==> src/rtl/prog_loader_ctrl_pkg.sv <==
// Shared types and constants for the program loader controller.
package prog_loader_ctrl_pkg;

  localparam int unsigned DEF_DEPTH      = 256;
  localparam int unsigned DEF_WIDTH      = 32;
  localparam int unsigned DEF_ADD_WIDTH  = 8;
  localparam int unsigned BYTES_PER_WORD = 4;
  localparam int unsigned PACK_WIDTH     = 8 * BYTES_PER_WORD;
  localparam int unsigned LOW_WIDTH      = PACK_WIDTH - 8;

  localparam logic [6:0] HALT_OPCODE = 7'b1111111;

  typedef enum logic [2:0] {
    ST_IDLE     = 3'd0,
    ST_ASSEMBLE = 3'd1,
    ST_WRITE    = 3'd2,
    ST_RUN      = 3'd3,
    ST_HALT     = 3'd4
  } state_t;

  typedef struct packed {
    logic byte_ready;
    logic busy;
    logic mem_we;
    logic cpu_run;
    logic halted;
  } flags_t;

  // Output flags that belong to a state; loaded together with the state register.
  function automatic flags_t state_flags(input state_t s);
    flags_t f;
    f = '0;
    case (s)
      ST_ASSEMBLE: begin
        f.byte_ready = 1'b1;
        f.busy       = 1'b1;
      end
      ST_WRITE: begin
        f.busy   = 1'b1;
        f.mem_we = 1'b1;
      end
      ST_RUN:  f.cpu_run = 1'b1;
      ST_HALT: f.halted  = 1'b1;
      default: ;
    endcase
    return f;
  endfunction

endpackage

==> src/rtl/prog_loader_ctrl_byte_packer.sv <==
// Little-endian byte-to-word packer: first byte lands in [7:0], fourth in [31:24].
module byte_packer
  import prog_loader_ctrl_pkg::*;
(
  input  logic                  clk,
  input  logic                  rst_n,
  input  logic                  i_clear,
  input  logic                  i_byte_valid,
  input  logic [7:0]            i_byte_data,
  output logic [PACK_WIDTH-1:0] o_word_c,
  output logic                  o_word_valid_c
);

  logic [1:0]           r_idx;
  logic [LOW_WIDTH-1:0] r_low;

  // The 4th byte completes the word in the same cycle it is accepted.
  assign o_word_valid_c = i_byte_valid && (r_idx == 2'd3);
  assign o_word_c       = {i_byte_data, r_low};

  always_ff @(posedge clk) begin
    if (!rst_n) begin
      r_idx <= '0;
      r_low <= '0;
    end else if (i_clear) begin
      r_idx <= '0;
      r_low <= '0;
    end else if (i_byte_valid) begin
      case (r_idx)
        2'd0:    r_low[7:0]   <= i_byte_data;
        2'd1:    r_low[15:8]  <= i_byte_data;
        2'd2:    r_low[23:16] <= i_byte_data;
        default: ;
      endcase
      r_idx <= r_idx + 2'd1;
    end
  end

endmodule

==> src/rtl/prog_loader_ctrl.sv <==
// Loads a byte stream into program memory, then runs the CPU until a halt opcode is fetched.
// Optional LOADER_CHECKSUM_EN adds an XOR checksum over all loaded words.
module prog_loader_ctrl
  import prog_loader_ctrl_pkg::*;
#(
  parameter int unsigned DEPTH     = DEF_DEPTH,
  parameter int unsigned WIDTH     = DEF_WIDTH,
  parameter int unsigned ADD_WIDTH = DEF_ADD_WIDTH
) (
  input  logic                 clk,
  input  logic                 rst_n,
  input  logic                 load_start,
  input  logic [ADD_WIDTH:0]   load_len,
  input  logic                 byte_valid,
  input  logic [7:0]           byte_data,
  output logic                 byte_ready,
  output logic                 mem_we,
  output logic [ADD_WIDTH-1:0] mem_addr,
  output logic [WIDTH-1:0]     mem_wdata,
  input  logic [ADD_WIDTH-1:0] cpu_pc,
  input  logic                 cpu_fetch,
  input  logic [WIDTH-1:0]     mem_rdata,
  output logic                 cpu_run,
  output logic                 busy,
  output logic                 halted,
  output logic                 err,
  output logic [WIDTH-1:0]     checksum
);

  localparam int unsigned          LEN_W     = ADD_WIDTH + 1;
  localparam logic [LEN_W-1:0]     MAX_LEN   = LEN_W'(DEPTH);
  localparam logic [ADD_WIDTH-1:0] LAST_ADDR = ADD_WIDTH'(DEPTH - 1);

  state_t                 r_state;
  flags_t                 r_flags;
  logic                   r_err;
  logic [ADD_WIDTH-1:0]   r_wptr;
  logic [LEN_W-1:0]       r_count;
  logic [LEN_W-1:0]       r_len;
  logic [WIDTH-1:0]       r_mem_wdata;

  logic                   w_idle_like;
  logic                   w_len_legal;
  logic                   w_load_ok;
  logic                   w_byte_acc;
  logic                   w_halt_fetch;
  logic                   w_word_valid;
  logic [PACK_WIDTH-1:0]  w_word;
  logic [LEN_W-1:0]       w_count_inc;
  logic                   w_unused_rdata;

  assign w_idle_like  = (r_state == ST_IDLE) || (r_state == ST_HALT);
  assign w_len_legal  = (load_len != '0) && (load_len <= MAX_LEN);
  assign w_load_ok    = load_start && w_len_legal && w_idle_like;
  assign w_byte_acc   = byte_valid && r_flags.byte_ready;
  assign w_halt_fetch = cpu_fetch && (mem_rdata[6:0] == HALT_OPCODE);
  assign w_count_inc  = r_count + LEN_W'(1);
  assign w_unused_rdata = ^mem_rdata[WIDTH-1:7];

  byte_packer u_packer (
    .clk            (clk),
    .rst_n          (rst_n),
    .i_clear        (w_load_ok),
    .i_byte_valid   (w_byte_acc),
    .i_byte_data    (byte_data),
    .o_word_c       (w_word),
    .o_word_valid_c (w_word_valid)
  );

  // Control FSM; flags are reloaded only on a state change so they always match r_state.
  always_ff @(posedge clk) begin
    if (!rst_n) begin
      r_state     <= ST_IDLE;
      r_flags     <= '0;
      r_err       <= 1'b0;
      r_wptr      <= '0;
      r_count     <= '0;
      r_len       <= '0;
      r_mem_wdata <= '0;
    end else begin
      case (r_state)
        ST_IDLE, ST_HALT: begin
          if (load_start) begin
            if (w_len_legal) begin
              r_state <= ST_ASSEMBLE;
              r_flags <= state_flags(ST_ASSEMBLE);
              r_err   <= 1'b0;
              r_wptr  <= '0;
              r_count <= '0;
              r_len   <= load_len;
            end else begin
              r_err <= 1'b1;
            end
          end
        end
        ST_ASSEMBLE: begin
          if (w_word_valid) begin
            r_state     <= ST_WRITE;
            r_flags     <= state_flags(ST_WRITE);
            r_mem_wdata <= WIDTH'(w_word);
          end
        end
        ST_WRITE: begin
          r_wptr  <= (r_wptr == LAST_ADDR) ? '0 : r_wptr + ADD_WIDTH'(1);
          r_count <= w_count_inc;
          if (w_count_inc == r_len) begin
            r_state <= ST_RUN;
            r_flags <= state_flags(ST_RUN);
          end else begin
            r_state <= ST_ASSEMBLE;
            r_flags <= state_flags(ST_ASSEMBLE);
          end
        end
        ST_RUN: begin
          if (w_halt_fetch) begin
            r_state <= ST_HALT;
            r_flags <= state_flags(ST_HALT);
          end
        end
        default: begin
          r_state <= ST_IDLE;
          r_flags <= state_flags(ST_IDLE);
        end
      endcase
    end
  end

`ifdef LOADER_CHECKSUM_EN
  logic [WIDTH-1:0] r_checksum;

  // Accumulates during the WRITE cycle, restarts with every legal load.
  always_ff @(posedge clk) begin
    if (!rst_n) begin
      r_checksum <= '0;
    end else if (w_load_ok) begin
      r_checksum <= '0;
    end else if (r_flags.mem_we) begin
      r_checksum <= r_checksum ^ r_mem_wdata;
    end
  end

  assign checksum = r_checksum;
`else
  assign checksum = '0;
`endif

  assign byte_ready = r_flags.byte_ready;
  assign mem_we     = r_flags.mem_we;
  assign cpu_run    = r_flags.cpu_run;
  assign busy       = r_flags.busy;
  assign halted     = r_flags.halted;
  assign err        = r_err;
  assign mem_wdata  = r_mem_wdata;
  // Memory port belongs to the loader while busy, to the CPU otherwise.
  assign mem_addr   = r_flags.busy ? r_wptr : cpu_pc;

endmodule

==> config.mk <==
export PLATFORM = asap7
export DESIGN_NAME = prog_loader_ctrl
export DESIGN_NICKNAME = d
export VERILOG_FILES = /design/src/rtl/prog_loader_ctrl_pkg.sv /design/src/rtl/prog_loader_ctrl_byte_packer.sv /design/src/rtl/prog_loader_ctrl.sv
export SDC_FILE = /design/constraint.sdc
export NUM_CORES = 1
export LEC_CHECK = 0
export BUFFER_PORTS_ARGS = -buffer_cell BUFx2_ASAP7_75t_R
export CAP_MARGIN = 0
export CORE_MARGIN = 0.5
export CORE_UTILIZATION = 40
export CORNER = TC
export DETAILED_ROUTE_END_ITERATION = 7
export GPL_TIMING_DRIVEN = 1
export MAX_ROUTING_LAYER = M5
export SLEW_MARGIN = 5
export SYNTH_ARGS = -nofsm -noshare
export SYNTH_HDL_FRONTEND = slang
export SYNTH_SLANG_ARGS = --single-unit
==> constraint.sdc <==
# times in ps, capacitances in fF
create_clock -name clk -period 390 [get_ports clk]
set_clock_uncertainty 15 [all_clocks]
set_input_delay 39 -clock clk [delete_from_list [all_inputs] [get_ports clk]]
set_output_delay 39 -clock clk [all_outputs]
set_load 3 [all_outputs]
==> results of run 1 <==
[per-stage QoR]
stage               instance area [sq um]  power (mW)  setup WS [ps]  instances  util [%]
CTS                                  73.8       0.700           52.1        685      45.8
floorplan                            66.2       0.496           88.0        535         -
detailed placement                   70.5       0.532           57.5        652      43.8
finish                               73.8       0.694           51.9        685      45.8
global route                         73.8       0.717           41.8        685      45.8
global placement                     70.5       0.530           59.2        652      43.8
[power by group through the flow]
stage	combinational (mW)	clock [mW]	sequential (mW)
after CTS	0.187	0.177	0.336
after global routing	0.196	0.184	0.337
after detailed placement	0.183	0	0.349
after global placement	0.182	0	0.348
final	0.185	0.173	0.336
after floorplan	0.152	0	0.344
[worst min-delay path by stage]
stage                                    to  cells past startpoint
after detailed placement                err                      2
after floorplan           u_packer.r_low[0]                      1
after global routing               r_len[5]                      3
final                              r_len[4]                      3
after CTS                          r_len[5]                      3
after global placement                  err                      2
[cell usage in the layout, fill, tap and decap left out, types with 2 or more instances in the layout]
cell type | netlist | routed
AO32x1_ASAP7_75t_R | 4 | 4
OA21x2_ASAP7_75t_R | 9 | 9
NOR2x2_ASAP7_75t_R | 2 | 2
INVx1_ASAP7_75t_R | 56 | 56
AO21x1_ASAP7_75t_R | 31 | 31
NAND2x1_ASAP7_75t_R | 68 | 68
AND2x4_ASAP7_75t_R | 2 | 2
OR3x1_ASAP7_75t_R | 10 | 10
OA211x2_ASAP7_75t_R | 77 | 77
OR4x1_ASAP7_75t_R | 6 | 6
AND2x2_ASAP7_75t_R | 12 | 12
AND5x1_ASAP7_75t_R | 2 | 2
XNOR2x2_ASAP7_75t_R | 8 | 8
DFFHQNx1_ASAP7_75t_R | 92 | 92
OAI21x1_ASAP7_75t_R | 14 | 14
BUFx3_ASAP7_75t_R | 6 | 5
TIELOx1_ASAP7_75t_R | 1 | 32
BUFx4_ASAP7_75t_R | 0 | 9
NOR2x1_ASAP7_75t_R | 7 | 7
NOR3x1_ASAP7_75t_R | 2 | 2
AND3x1_ASAP7_75t_R | 11 | 11
INVx3_ASAP7_75t_R | 0 | 2
AO21x2_ASAP7_75t_R | 2 | 2
BUFx2_ASAP7_75t_R | 56 | 101
AND4x1_ASAP7_75t_R | 5 | 5
OR2x2_ASAP7_75t_R | 5 | 5
OR4x2_ASAP7_75t_R | 2 | 2
[routing by layer]
metal	up-vias	share of wire [%]	wire, microns	track usage [%]
M7	-	0	0	-
M6	0	0	0	-
M5	0	4.0	48	3.48
M4	61	6.6	79	2.02
M3	206	44	526	14.4
M2	2300	45	534	19.4
M1	1810	-	-	-
[state kept, by name, summed over array words and instances, names as in the netlist, 2 cells and up]
register and cells:
mem_wdata 32, r_count 9, r_len 9, r_state 3
r_wptr 8, u_packer.r_idx 2, u_packer.r_low 24
[layout make-up]
cell class,instances,area share (%)
clock buffer,11,1.94
inverter,56,3.32
timing repair buffer,106,10.7
tie,32,1.90
multi-input combinational,290,41.3
sequential,92,36.4
tap,94,3.72
clock inverter,4,0.771
[worst max-delay path, stage by stage, from the launching register on]
cell and delay [ps]:
DFFHQNx1_ASAP7_75t_R 84, OR3x1_ASAP7_75t_R 64, OR2x2_ASAP7_75t_R 41, XNOR2x2_ASAP7_75t_R 32, AND4x2_ASAP7_75t_R 37, AND3x1_ASAP7_75t_R 29
OR2x2_ASAP7_75t_R 22
[cell families (layout without fill, tap and decap cells)]
logic type / Yosys count / in the layout
other: 1 / 32
AO/OA/AOI/OAI: 141 / 141
buffers and inverters: 121 / 177
XOR/XNOR: 11 / 11
flip-flops: 92 / 92
AND/OR/NAND/NOR: 138 / 138
==> PnR_summary.wiki, run 1 <==
{| class="wikitable"
! Metric !! Value
|-
| Post-Route Hold Slack || 4.62 ps
|-
| Worst max-slew margin expressed relative to the limit || 51.1%
|-
| Max-cap viol count || 0
|-
| Resize count post-CTS || 0
|-
| Synth Register Bits || between 90 and 100
|-
| Xor and xnor area share after synthesis || under 10%
|-
| Initial core utilization || 40.3%
|-
| Cells after Synth || 504
|-
| FF-to-FF setup slack || between 50 and 60 ps
|-
| Post-CTS setup buffer count || 0
|-
| Post-CTS clock slew at the launch and capture registers of the worst setup and hold paths || ~28 ps
|-
| Cell taking the most area after synthesis || DFFHQNx1_ASAP7_75t_R
|-
| Total Neg Setup Slack || 0 ps
|-
| Die Ht || 13.7 microns
|-
| FF/Latch Area || 26.8 sq um
|-
| First drt pass iteration count || 3
|-
| Syn-to-layout area delta || 13.8%
|-
| H-tree levels || 3
|-
| Overall track demand over capacity in global routing || 10.4%
|-
| Number of cell rows || 47
|-
| Sw Share || 31.1%
|-
| RSZ-0062 raised after global routing || no
|-
| Fill count || 838
|-
| Outcome || complete, no violations
|-
| Most repeated cell in the gate-level netlist after synthesis || DFFHQNx1_ASAP7_75t_R
|-
| Worst-margin pin slew || 157 ps
|-
| Detailed-route DRC error count || 0
|-
| Initial DRC Count || around 120
|-
| Total congestion overflow || 0
|-
| Synth warn || 1
|-
| Average footprint of a synthesized cell || 0.129 sq um
|-
| Required time of the worst setup path || 429 ps
|-
| Cell count of the worst reg-to-reg path || 6
|-
| Synthesized-area fraction occupied by adder cells || 0%
|-
| Clock power frac || 25.0%
|-
| Switching component of the power || 0.216 mW
|-
| IO Count || 140
|-
| Prevailing post-synth register cell || DFFHQNx1_ASAP7_75t_R
|-
| Worst setup path startpoint || r_count[2]
|-
| Fraction of the cycle the final worst path needs || 86.7%
|-
| Share of the synthesized area in the top cell type || 41.4%
|-
| CTS root buffer || BUFx4_ASAP7_75t_R
|-
| Startpoint types || flip-flop
|-
| Vias post-DR || 4377
|-
| Logic pwr share || 26.7%
|-
| Min-Delay Startpoint || load_len[4]
|-
| Core box area || ~160 sq um
|-
| Startpoint of the worst-slack reg-to-reg timing path || r_count[2]
|-
| Internal power contribution || 0.479 mW
|-
| Pin count of the biggest net entering global routing || 51
|-
| Share of layout cells above drive strength 1 || 41.6%
|-
| P_leak || 65.6 nW
|-
| Clock period minus final worst setup slack || 338 ps
|-
| Worst-Skew Late Latency || 65 ps
|-
| Via count of the first global-routing pass || 4339
|-
| Max VDD drop || 2.29 mV
|-
| Data arrival at the endpoint of the critical path || 377 ps
|-
| TritonCTS clock tree || built
|-
| Number of setup violations in the final report || 0
|-
| Die X-Extent || 13.7 microns
|-
| Top cells by area, synth || DFFHQNx1_ASAP7_75t_R (41%), OA211x2_ASAP7_75t_R (14%), NAND2x1_ASAP7_75t_R (9.2%)
|-
| Worst setup path class || flip-flop to flip-flop
|-
| Endpoint type of the worst setup path || flip-flop
|-
| PortBufs || between 80 and 90
|-
| Final count of pins violating max slew || 0
|-
| Post-detail-place hpwl || 830 microns
|-
| Terminus of the critical flop-to-flop path || cpu_run
|-
| CTS max path bufs || 2
|-
| Crit path max fanout || 8
|-
| Average routed wire per standard cell || ~1.7 microns
|-
| FFs w/ async S/R, synth || 0%
|-
| Simple-gate portion of the synthesized area || 20.1%
|-
| Sink Count || 92
|-
| Wire length of the first global-routing pass || 1980 microns
|-
| Final Wtd Congestion || around 0.56
|-
| Drt via density || between 6 and 7
|-
| Nets || 649
|-
| Antenna cells || 0
|-
| Final hold viol count || 0
|-
| Fraction of the yosys area taken by sequential cells || about two fifths
|-
| Tightest Hold Check Type || input pin to flip-flop
|-
| Power per standard cell area || 9410 nW/um^2
|-
| Top cells by count, synth || DFFHQNx1_ASAP7_75t_R (92), OA211x2_ASAP7_75t_R (77), NAND2x1_ASAP7_75t_R (68)
|-
| Area of the die || 189 sq um
|-
| Compound-Gate Fraction of Synth Area || 24.1%
|-
| Cts hold-fix bufs || 18
|-
| Register share of total power || 48.4%
|-
| Capture point of the worst path || cpu_run
|-
| Synth cell types || 37
|-
| Area occupied by multi-input gates || 30.5 sq um
|-
| ANT nets after route || 0
|-
| Combinational family with the most area after synthesis || compound AO/OA/AOI/OAI gates
|-
| Total wirelength of the detailed-routed design || about 1200 microns
|-
| Summed instance area of the synthesized netlist || 64.9 sq um
|-
| TritonCTS Buffers || 9
|-
| Achievable Freq || approximately 3000 MHz
|}
(Power assumes the default switching activity.)
==> run 2: changes to the inputs <==
--- a/config.mk
+++ b/config.mk
@@ -5,8 +5,9 @@
 export SDC_FILE = /design/constraint.sdc
 export NUM_CORES = 1
 export LEC_CHECK = 0
+export ABC_CLOCK_PERIOD_IN_PS = 390
 export BUFFER_PORTS_ARGS = -buffer_cell BUFx2_ASAP7_75t_R
-export CAP_MARGIN = 0
+export CAP_MARGIN = 20
 export CORE_MARGIN = 0.5
 export CORE_UTILIZATION = 40
 export CORNER = TC
==> constraint.sdc (replaced) <==
# times in ps, capacitances in fF
create_clock -name clk -period 390 [get_ports clk]
set_clock_uncertainty 15 [all_clocks]
set_input_delay 58.5 -clock clk [delete_from_list [all_inputs] [get_ports clk]]
set_output_delay 58.5 -clock clk [all_outputs]
set_load 3 [all_outputs]
==> run 2 against run 1 <==
Clock-buffer cell count did not move. Die area did not move. Register-to-register slack barely moved. Cell count fell by 2.6%. Critical endpoint is now mem_addr[0]. Largest power group unchanged. Highest routed layer unchanged.
==> PnR_summary.wiki, run 2 (synthesis results as in run 1) <==
{| class="wikitable"
! Metric !! Value
|-
| Outcome || complete, no violations (unchanged)
|-
| Die X-Extent || 13.7 microns (unchanged)
|-
| TritonCTS Buffers || 9 (unchanged)
|-
| Worst setup path startpoint || busy (was r_count[2])
|-
| Max VDD drop || 2.16 mV (was 2.29 mV)
|-
| Logic pwr share || 26.5% (was 26.7%)
|-
| Max-cap viol count || 0 (unchanged)
|-
| Final Util || 45.0% (was 45.8%)
|-
| Register share of total power || 48.9% (was 48.4%)
|-
| Post-detail-place hpwl || 824 microns (was 830 microns)
|-
| Data arrival at the endpoint of the critical path || 268 ps (was 377 ps)
|-
| Final Wtd Congestion || 0.566 (was 0.565)
|-
| FF-to-FF setup slack || 53 ps (was 52 ps)
|-
| Post-CTS setup buffer count || 0 (unchanged)
|-
| Total congestion overflow || 0 (unchanged)
|-
| Worst Slack Setup Final || 48.5 ps (was 51.9 ps)
|-
| Worst setup slack before clock tree synthesis || 55.6 ps (was 57.5 ps)
|-
| Fin cells || 667 (was 685)
|-
| Startpoint types || flip-flop (unchanged)
|-
| Cts hold-fix bufs || 0 (was 18)
|-
| CTS root buffer || BUFx4_ASAP7_75t_R (unchanged)
|-
| Resize count post-CTS || 0 (unchanged)
|-
| Sink Count || 92 (unchanged)
|-
| Detail Route M4 WL || 80 microns (was 79 microns)
|-
| IO Count || 140 (unchanged)
|-
| Share of layout cells above drive strength 1 || 39.8% (was 41.6%)
|-
| Max reg flops || 32 (unchanged)
|-
| Number of cell rows || 47 (unchanged)
|-
| Tightest Hold Check Type || input pin to flip-flop (unchanged)
|-
| Antenna cells || 0 (unchanged)
|-
| Area of the die || 189 sq um (unchanged)
|-
| TritonCTS clock tree || built (unchanged)
|-
| Switching component of the power || 0.220 mW (was 0.216 mW)
|-
| Capture point of the worst path || mem_addr[0] (was cpu_run)
|-
| Initial core utilization || 40.3% (unchanged)
|-
| Worst-margin pin slew || 153 ps (was 157 ps)
|-
| Total power draw || 0.686 mW (was 0.694 mW)
|-
| Crit path max fanout || 12 (was 8)
|-
| Post-placement cell count || 652 (unchanged)
|-
| Detailed-route DRC error count || 0 (unchanged)
|-
| M2 layer wirelength in the final routing || 539 microns (was 534 microns)
|-
| Clock period minus final worst setup slack || 342 ps (was 338 ps)
|-
| Total wirelength of the detailed-routed design || 1180 microns (was 1190 microns)
|-
| Terminus of the critical flop-to-flop path || cpu_run (unchanged)
|-
| Clock power frac || 24.5% (was 25.0%)
|-
| Sw Share || 32.1% (was 31.1%)
|-
| Internal power contribution || 0.465 mW (was 0.479 mW)
|-
| Commonest non-fill, non-tap cells in the layout || DFFHQNx1_ASAP7_75t_R (92), BUFx2_ASAP7_75t_R (82), OA211x2_ASAP7_75t_R (77), NAND2x1_ASAP7_75t_R (68), INVx1_ASAP7_75t_R (56) (was BUFx2_ASAP7_75t_R (101), DFFHQNx1_ASAP7_75t_R (92), OA211x2_ASAP7_75t_R (77), NAND2x1_ASAP7_75t_R (68), INVx1_ASAP7_75t_R (56))
|-
| Achievable Freq || 2930 MHz (was 2960 MHz)
|-
| Drt via density || 6.56 (was 6.39)
|-
| Pin count of the biggest net entering global routing || 49 (was 51)
|-
| Total Neg Setup Slack || 0 ps (unchanged)
|-
| First drt pass iteration count || 2 (was 3)
|-
| Syn-to-layout area delta || 11.6% (was 13.8%)
|-
| Worst-Skew Late Latency || 66 ps (was 65 ps)
|-
| Final hold viol count || 0 (unchanged)
|-
| RSZ-0062 raised after global routing || no (unchanged)
|-
| Average routed wire per standard cell || 1.78 microns (was 1.74 microns)
|-
| Initial DRC Count || 89 (was 115)
|-
| Worst setup path class || flip-flop to output port (was flip-flop to flip-flop)
|-
| Wire length of the first global-routing pass || 1920 microns (was 1980 microns)
|-
| Most common cell after layout, fill and taps aside || DFFHQNx1_ASAP7_75t_R (was BUFx2_ASAP7_75t_R)
|-
| Overall track demand over capacity in global routing || 10.1% (was 10.4%)
|-
| P_leak || 64.3 nW (was 65.6 nW)
|-
| Post-CTS clock slew at the launch and capture registers of the worst setup and hold paths || 30 ps (was 28 ps)
|-
| Nets || 631 (was 649)
|-
| Cell count of the worst reg-to-reg path || 6 (unchanged)
|-
| Required time of the worst setup path || 317 ps (was 429 ps)
|-
| Fraction of the cycle the final worst path needs || 87.6% (was 86.7%)
|-
| Power per standard cell area || 9470 nW/um^2 (was 9410 nW/um^2)
|-
| Routed length on M3 || 511 microns (was 526 microns)
|-
| Final count of pins violating max slew || 0 (unchanged)
|-
| ANT nets after route || 0 (unchanged)
|-
| Vias post-DR || 4375 (was 4377)
|-
| Endpoint type of the worst setup path || output port (was flip-flop)
|-
| Number of setup violations in the final report || 0 (unchanged)
|-
| Die Ht || 13.7 microns (unchanged)
|-
| PortBufs || 82 (unchanged)
|-
| Startpoint of the worst-slack reg-to-reg timing path || r_count[2] (unchanged)
|-
| Core box area || 161 sq um (unchanged)
|-
| H-tree levels || 3 (unchanged)
|-
| CTS max path bufs || 2 (unchanged)
|-
| Via count of the first global-routing pass || 4167 (was 4339)
|-
| Worst max-slew margin expressed relative to the limit || 52.1% (was 51.1%)
|}
-- run 2: cell count changes in the layout (fill, tap and decap cells not counted) --
cell                previous run  this run
BUFx2_ASAP7_75t_R            101        82
INVx3_ASAP7_75t_R              2         0
BUFx10_ASAP7_75t_R             0         1
BUFx24_ASAP7_75t_R             1         0
BUFx4f_ASAP7_75t_R             0         1
INVx6_ASAP7_75t_R              0         1
INVx8_ASAP7_75t_R              0         1
-- run 2: per-layer routing --
| metal | vias to the layer above | track usage [%] | share of wire (%) |
|---|---|---|---|
| M1 | 1775 | - | - |
| M2 | 2313 | 19.1 | 46 |
| M3 | 224 | 13.7 | 43 |
| M4 | 63 | 2.27 | 6.8 |
| M5 | 0 | 3.54 | 4.5 |
| M6 | 0 | - | 0 |
| M7 | - | - | 0 |
-- run 2: how the worst min path moves through the flow --
stage	from	endpoint	cells after the start
after floorplan	mem_we	mem_we	2
after global placement	err	err	2
after detailed placement	err	err	2
after CTS	load_len[7]	r_len[7]	2
after global routing	load_len[7]	r_len[7]	2
final	load_len[5]	r_len[5]	2
-- run 2: per-stage QoR --
| step | instance area, sq um | hold slack (ps) |
|---|---|---|
| final | 72.4 | 6.42 |
| after CTS | 72.4 | 4.17 |
| after detailed placement | 70.5 | 55.2 |
| after floorplan | 66.2 | 53.1 |
| after global routing | 72.4 | 0.980 |
| after global placement | 70.5 | 53.3 |
-- run 2: critical path, cell delays in order, from the launching register on --
cell                  delay (ps)
DFFHQNx1_ASAP7_75t_R          94
INVx1_ASAP7_75t_R             52
AO21x1_ASAP7_75t_R            32
BUFx2_ASAP7_75t_R             24
-- run 2: power groups by stage --
stage	combinational [mW]	sequential [mW]	clock, mW
after detailed placement	0.182	0.348	0
after global routing	0.192	0.337	0.181
after floorplan	0.152	0.344	0
final	0.182	0.336	0.168
after global placement	0.181	0.348	0
after CTS	0.183	0.336	0.171
-- run 2: layout make-up --
type / instances / area [sq um]
tie: 32 / 1.40
tap: 94 / 2.74
sequential: 92 / 26.8
inverter: 56 / 2.45
clock buffer: 11 / 1.24
multi-input combinational: 290 / 30.5
clock inverter: 4 / 0.685
fill: 810 / 88.6
timing repair buffer: 88 / 6.56
==> run 3: changes to the inputs <==
--- a/config.mk
+++ b/config.mk
@@ -5,7 +5,8 @@
 export SDC_FILE = /design/constraint.sdc
 export NUM_CORES = 1
 export LEC_CHECK = 0
-export ABC_CLOCK_PERIOD_IN_PS = 390
+export ABC_AREA = 1
+export ABC_CLOCK_PERIOD_IN_PS = 420
 export BUFFER_PORTS_ARGS = -buffer_cell BUFx2_ASAP7_75t_R
 export CAP_MARGIN = 20
 export CORE_MARGIN = 0.5
@@ -14,6 +15,7 @@
 export DETAILED_ROUTE_END_ITERATION = 7
 export GPL_TIMING_DRIVEN = 1
 export MAX_ROUTING_LAYER = M5
+export RECOVER_POWER = 100
 export SLEW_MARGIN = 5
 export SYNTH_ARGS = -nofsm -noshare
 export SYNTH_HDL_FRONTEND = slang
==> constraint.sdc (replaced) <==
# times in ps, capacitances in fF
create_clock -name clk -period 420 [get_ports clk]
set_clock_uncertainty 15 [all_clocks]
set_input_delay 63 -clock clk [delete_from_list [all_inputs] [get_ports clk]]
set_output_delay 63 -clock clk [all_outputs]
set_load 3 [all_outputs]
==> run 3 against run 2 <==
First-iteration DRC count down 3.4%. Sequential power down 20%. Worst hold slack worse by 0.27 ps. Worst setup slack better by 16 ps. Clock power about the same. Global-route usage up 0.17 points. Non-clock buffer count up 9. Critical endpoint is now r_wptr[0]. Largest cell class unchanged.
==> PnR_summary.wiki, run 3 <==
{| class="wikitable"
! Metric !! Value
|-
| Outcome || complete, no violations (unchanged)
|-
| Post-detail-place hpwl || 877 microns (was 824 microns)
|-
| Worst max-slew margin expressed relative to the limit || 41.4% (was 52.1%)
|-
| Total wirelength of the detailed-routed design || 1240 microns (was 1180 microns)
|-
| Most repeated library cell on the critical path || INVx1_ASAP7_75t_R
|-
| M2 layer wirelength in the final routing || 467 microns (was 539 microns)
|-
| Initial core utilization || 40.8% (was 40.3%)
|-
| Most common cell after layout, fill and taps aside || BUFx2_ASAP7_75t_R (was DFFHQNx1_ASAP7_75t_R)
|-
| Crit path max fanout || 17 (was 12)
|-
| ANT nets after route || 0 (unchanged)
|-
| Wire length of the first global-routing pass || 2020 microns (was 1920 microns)
|-
| First drt pass iteration count || 4 (was 2)
|-
| Core box area || 169 sq um (was 161 sq um)
|-
| Antenna cells || 0 (unchanged)
|-
| Cell count of the worst reg-to-reg path || 7 (was 6)
|-
| Cts hold-fix bufs || 4 (was 0)
|-
| Synth warn || 1 (unchanged)
|-
| Instance count along the most critical hold path || 2 (unchanged)
|-
| Kind of cell adding the most delay to the critical path || buffers and inverters (was flip-flops)
|-
| Longest individual stage delay on the worst path || 69 ps (was 94 ps)
|-
| Die X-Extent || 14.1 microns (was 13.7 microns)
|-
| Worst setup path class || flip-flop to flip-flop (was flip-flop to output port)
|-
| Detail Route M4 WL || 84 microns (was 80 microns)
|-
| Share of layout cells above drive strength 1 || 28.3% (was 39.8%)
|-
| Post-Route Hold Slack || 6.15 ps (was 6.42 ps)
|-
| Total power draw || 0.503 mW (was 0.686 mW)
|-
| Most repeated cell in the gate-level netlist after synthesis || DFFHQNx1_ASAP7_75t_R (unchanged)
|-
| Fraction of the cycle the final worst path needs || between 80% and 90%
|-
| Share of the synthesized area in the top cell type || 38.8% (was 41.4%)
|-
| Resize count post-CTS || 0 (unchanged)
|-
| Tightest Hold Check Type || input pin to flip-flop (unchanged)
|-
| TritonCTS clock tree || built (unchanged)
|-
| FFs w/ async S/R, synth || 0% (unchanged)
|-
| Detailed-route DRC error count || 0 (unchanged)
|-
| Worst-margin pin slew || 187 ps (was 153 ps)
|-
| Post-CTS setup buffer count || 0 (unchanged)
|-
| Average footprint of a synthesized cell || 0.122 sq um (was 0.129 sq um)
|-
| Via count of the first global-routing pass || 4567 (was 4167)
|-
| Number of setup violations in the final report || 0 (unchanged)
|-
| Dpl cell area || 75.0 sq um (was 70.5 sq um)
|-
| Cells after Synth || 564 (was 504)
|-
| CP max stage cell || DFFHQNx1_ASAP7_75t_R (unchanged)
|-
| Post-CTS clock slew at the launch and capture registers of the worst setup and hold paths || 31 ps (was 30 ps)
|-
| Worst-Skew Late Latency || 67 ps (was 66 ps)
|-
| Cell taking the most area after synthesis || DFFHQNx1_ASAP7_75t_R (unchanged)
|-
| Startpoint types || flip-flop (unchanged)
|-
| Data arrival at the endpoint of the critical path || 405 ps (was 268 ps)
|-
| Routed length on M3 || 635 microns (was 511 microns)
|-
| Crit path depth || 7 (was 3)
|-
| Achievable Freq || 2810 MHz
|-
| Summed instance area of the synthesized netlist || 69.1 sq um (was 64.9 sq um)
|-
| Worst-path cell chain || INVx1 > AND3x1 > BUFx2 > INVx1 > NAND2x2 > INVx1 > OA21x2 (was INVx1 > AO21x1 > BUFx2)
|-
| P_leak || 70.3 nW (was 64.3 nW)
|-
| Average routed wire per standard cell || 1.68 microns (was 1.78 microns)
|-
| Sink Count || 92 (unchanged)
|-
| Syn-to-layout area delta || 12.8% (was 11.6%)
|-
| Clock period minus final worst setup slack || 355 ps
|-
| Pin count of the biggest net entering global routing || 55 (was 49)
|-
| IO Count || 140 (unchanged)
|-
| Top cells by count, synth || DFFHQNx1_ASAP7_75t_R (92), INVx1_ASAP7_75t_R (69), NOR2x1_ASAP7_75t_R (65) (was DFFHQNx1_ASAP7_75t_R (92), OA211x2_ASAP7_75t_R (77), NAND2x1_ASAP7_75t_R (68))
|-
| CTS root buffer || BUFx4_ASAP7_75t_R (unchanged)
|-
| Prevailing post-synth register cell || DFFHQNx1_ASAP7_75t_R (unchanged)
|-
| Vias post-DR || 4636 (was 4375)
|-
| CTS max path bufs || 2 (unchanged)
|-
| Number of cell rows || 48 (was 47)
|-
| Power per standard cell area || 6450 nW/um^2 (was 9470 nW/um^2)
|-
| Final count of pins violating max slew || 0 (unchanged)
|-
| H-tree levels || 3 (unchanged)
|-
| Die Ht || 14.1 microns (was 13.7 microns)
|-
| Endpoint type of the worst setup path || flip-flop (was output port)
|-
| Commonest non-fill, non-tap cells in the layout || BUFx2_ASAP7_75t_R (93), DFFHQNx1_ASAP7_75t_R (92), INVx1_ASAP7_75t_R (70), NOR2x1_ASAP7_75t_R (66), AO21x1_ASAP7_75t_R (62) (was DFFHQNx1_ASAP7_75t_R (92), BUFx2_ASAP7_75t_R (82), OA211x2_ASAP7_75t_R (77), NAND2x1_ASAP7_75t_R (68), INVx1_ASAP7_75t_R (56))
|-
| Total buffers and inverters traversed by the critical path || 4 (was 2)
|-
| Initial DRC Count || 86 (was 89)
|-
| Final hold viol count || 0 (unchanged)
|-
| Total congestion overflow || 0 (unchanged)
|-
| Max reg flops || 32 (unchanged)
|-
| Total Neg Setup Slack || 0 ps (unchanged)
|-
| PortBufs || 82 (unchanged)
|-
| Required time of the worst setup path || 470 ps (was 317 ps)
|-
| Overall track demand over capacity in global routing || 10.3% (was 10.1%)
|-
| Max-cap viol count || 0 (unchanged)
|-
| TritonCTS Buffers || 9 (unchanged)
|-
| Fraction of the yosys area taken by sequential cells || 38.8% (was 41.4%)
|-
| Synth Register Bits || 92 (unchanged)
|-
| Drt via density || 6.26 (was 6.56)
|-
| Max VDD drop || 2.79 mV (was 2.16 mV)
|-
| Top cells by area, synth || DFFHQNx1_ASAP7_75t_R (39%), NOR2x1_ASAP7_75t_R (8.2%), AO21x1_ASAP7_75t_R (7.9%) (was DFFHQNx1_ASAP7_75t_R (41%), OA211x2_ASAP7_75t_R (14%), NAND2x1_ASAP7_75t_R (9.2%))
|-
| Nets || 701 (was 631)
|-
| RSZ-0062 raised after global routing || no (unchanged)
|-
| Final Wtd Congestion || 0.560 (was 0.566)
|-
| Fill count || 905 (was 810)
|-
| Cell area after layout || 77.9 sq um (was 72.4 sq um)
|-
| Area of the die || 200 sq um (was 189 sq um)
|-
| Synth cell types || 30 (was 37)
|}
## run 3: changes by cell type after synthesis, moves of 24 or more
cell	before	now
NAND2x1_ASAP7_75t_R	68	14
OA211x2_ASAP7_75t_R	77	0
AND3x1_ASAP7_75t_R	11	35
OA21x2_ASAP7_75t_R	9	39
AOI21x1_ASAP7_75t_R	1	46
NOR2x1_ASAP7_75t_R	7	65
AO21x1_ASAP7_75t_R	31	62
## run 3: cell families (layout without fill, tap and decap cells)
family / Yosys count / after routing / synth area share [%]
AND/OR/NAND/NOR: 156 / 156 / 21.4
XOR/XNOR: 11 / 11 / 2.62
flip-flops: 92 / 92 / 38.8
AO/OA/AOI/OAI: 170 / 170 / 25.5
buffers and inverters: 134 / 183 / 11.5
other: 1 / 32 / 0.0633
## run 3: routing by layer
metal  GRT usage [%]  share of wire [%]  vias up
M2              16.4                 38     2450
M7                 -                  0        -
M5              2.48                4.3        0
M4              2.70                6.8       78
M6                 -                  0        0
M1                 -                  -     1903
M3              16.9                 51      205
## run 3: worst register-to-register path, delay by kind of cell (launching register included)
family	cells	stage delay [ps]
buffers and inverters	4	151
AND/OR/NAND/NOR	2	91
flip-flops	1	69
AO/OA/AOI/OAI	1	27
## run 3: path summary, 6_finish.rpt
check / slack (ps) / from / end
worst min-delay path: 6 / byte_data[5] / mem_wdata[29]
worst max-delay path: 65 / r_state[1] / r_wptr[0]
worst min register to register: 36 / mem_wdata[5] / mem_wdata[5]
worst max register to register: 65 / r_state[1] / r_wptr[0]
## run 3: report_power, final
part	internal, mW	switching [mW]
combinational	0.0243	0.0386
clock	0.0714	0.0992
sequential	0.264	0.00554
total	0.359	0.143
## run 3: area by class of cell
type | count | area [sq um] | area share (%)
clock buffers | 10 | 1.36 | 1.74
flip-flops and latches | 92 | 26.8 | 34.4
multi-input cells | 337 | 34.0 | 43.7
clock inverters | 6 | 1.22 | 1.57
tie cells | 32 | 1.40 | 1.80
repair buffers | 97 | 7.19 | 9.23
inverters | 70 | 3.06 | 3.93
well taps | 96 | 2.80 | 3.59
## run 3: per-stage QoR
| stage | util, % | instances | setup WS (ps) |
|---|---|---|---|
| floorplan | - | 595 | 131 |
| global placement | 44.3 | 716 | 85.4 |
| finish | 46.0 | 740 | 64.7 |
| CTS | 46.0 | 736 | 75.1 |
| detailed placement | 44.3 | 716 | 84.7 |
| global route | 46.0 | 740 | 48.0 |
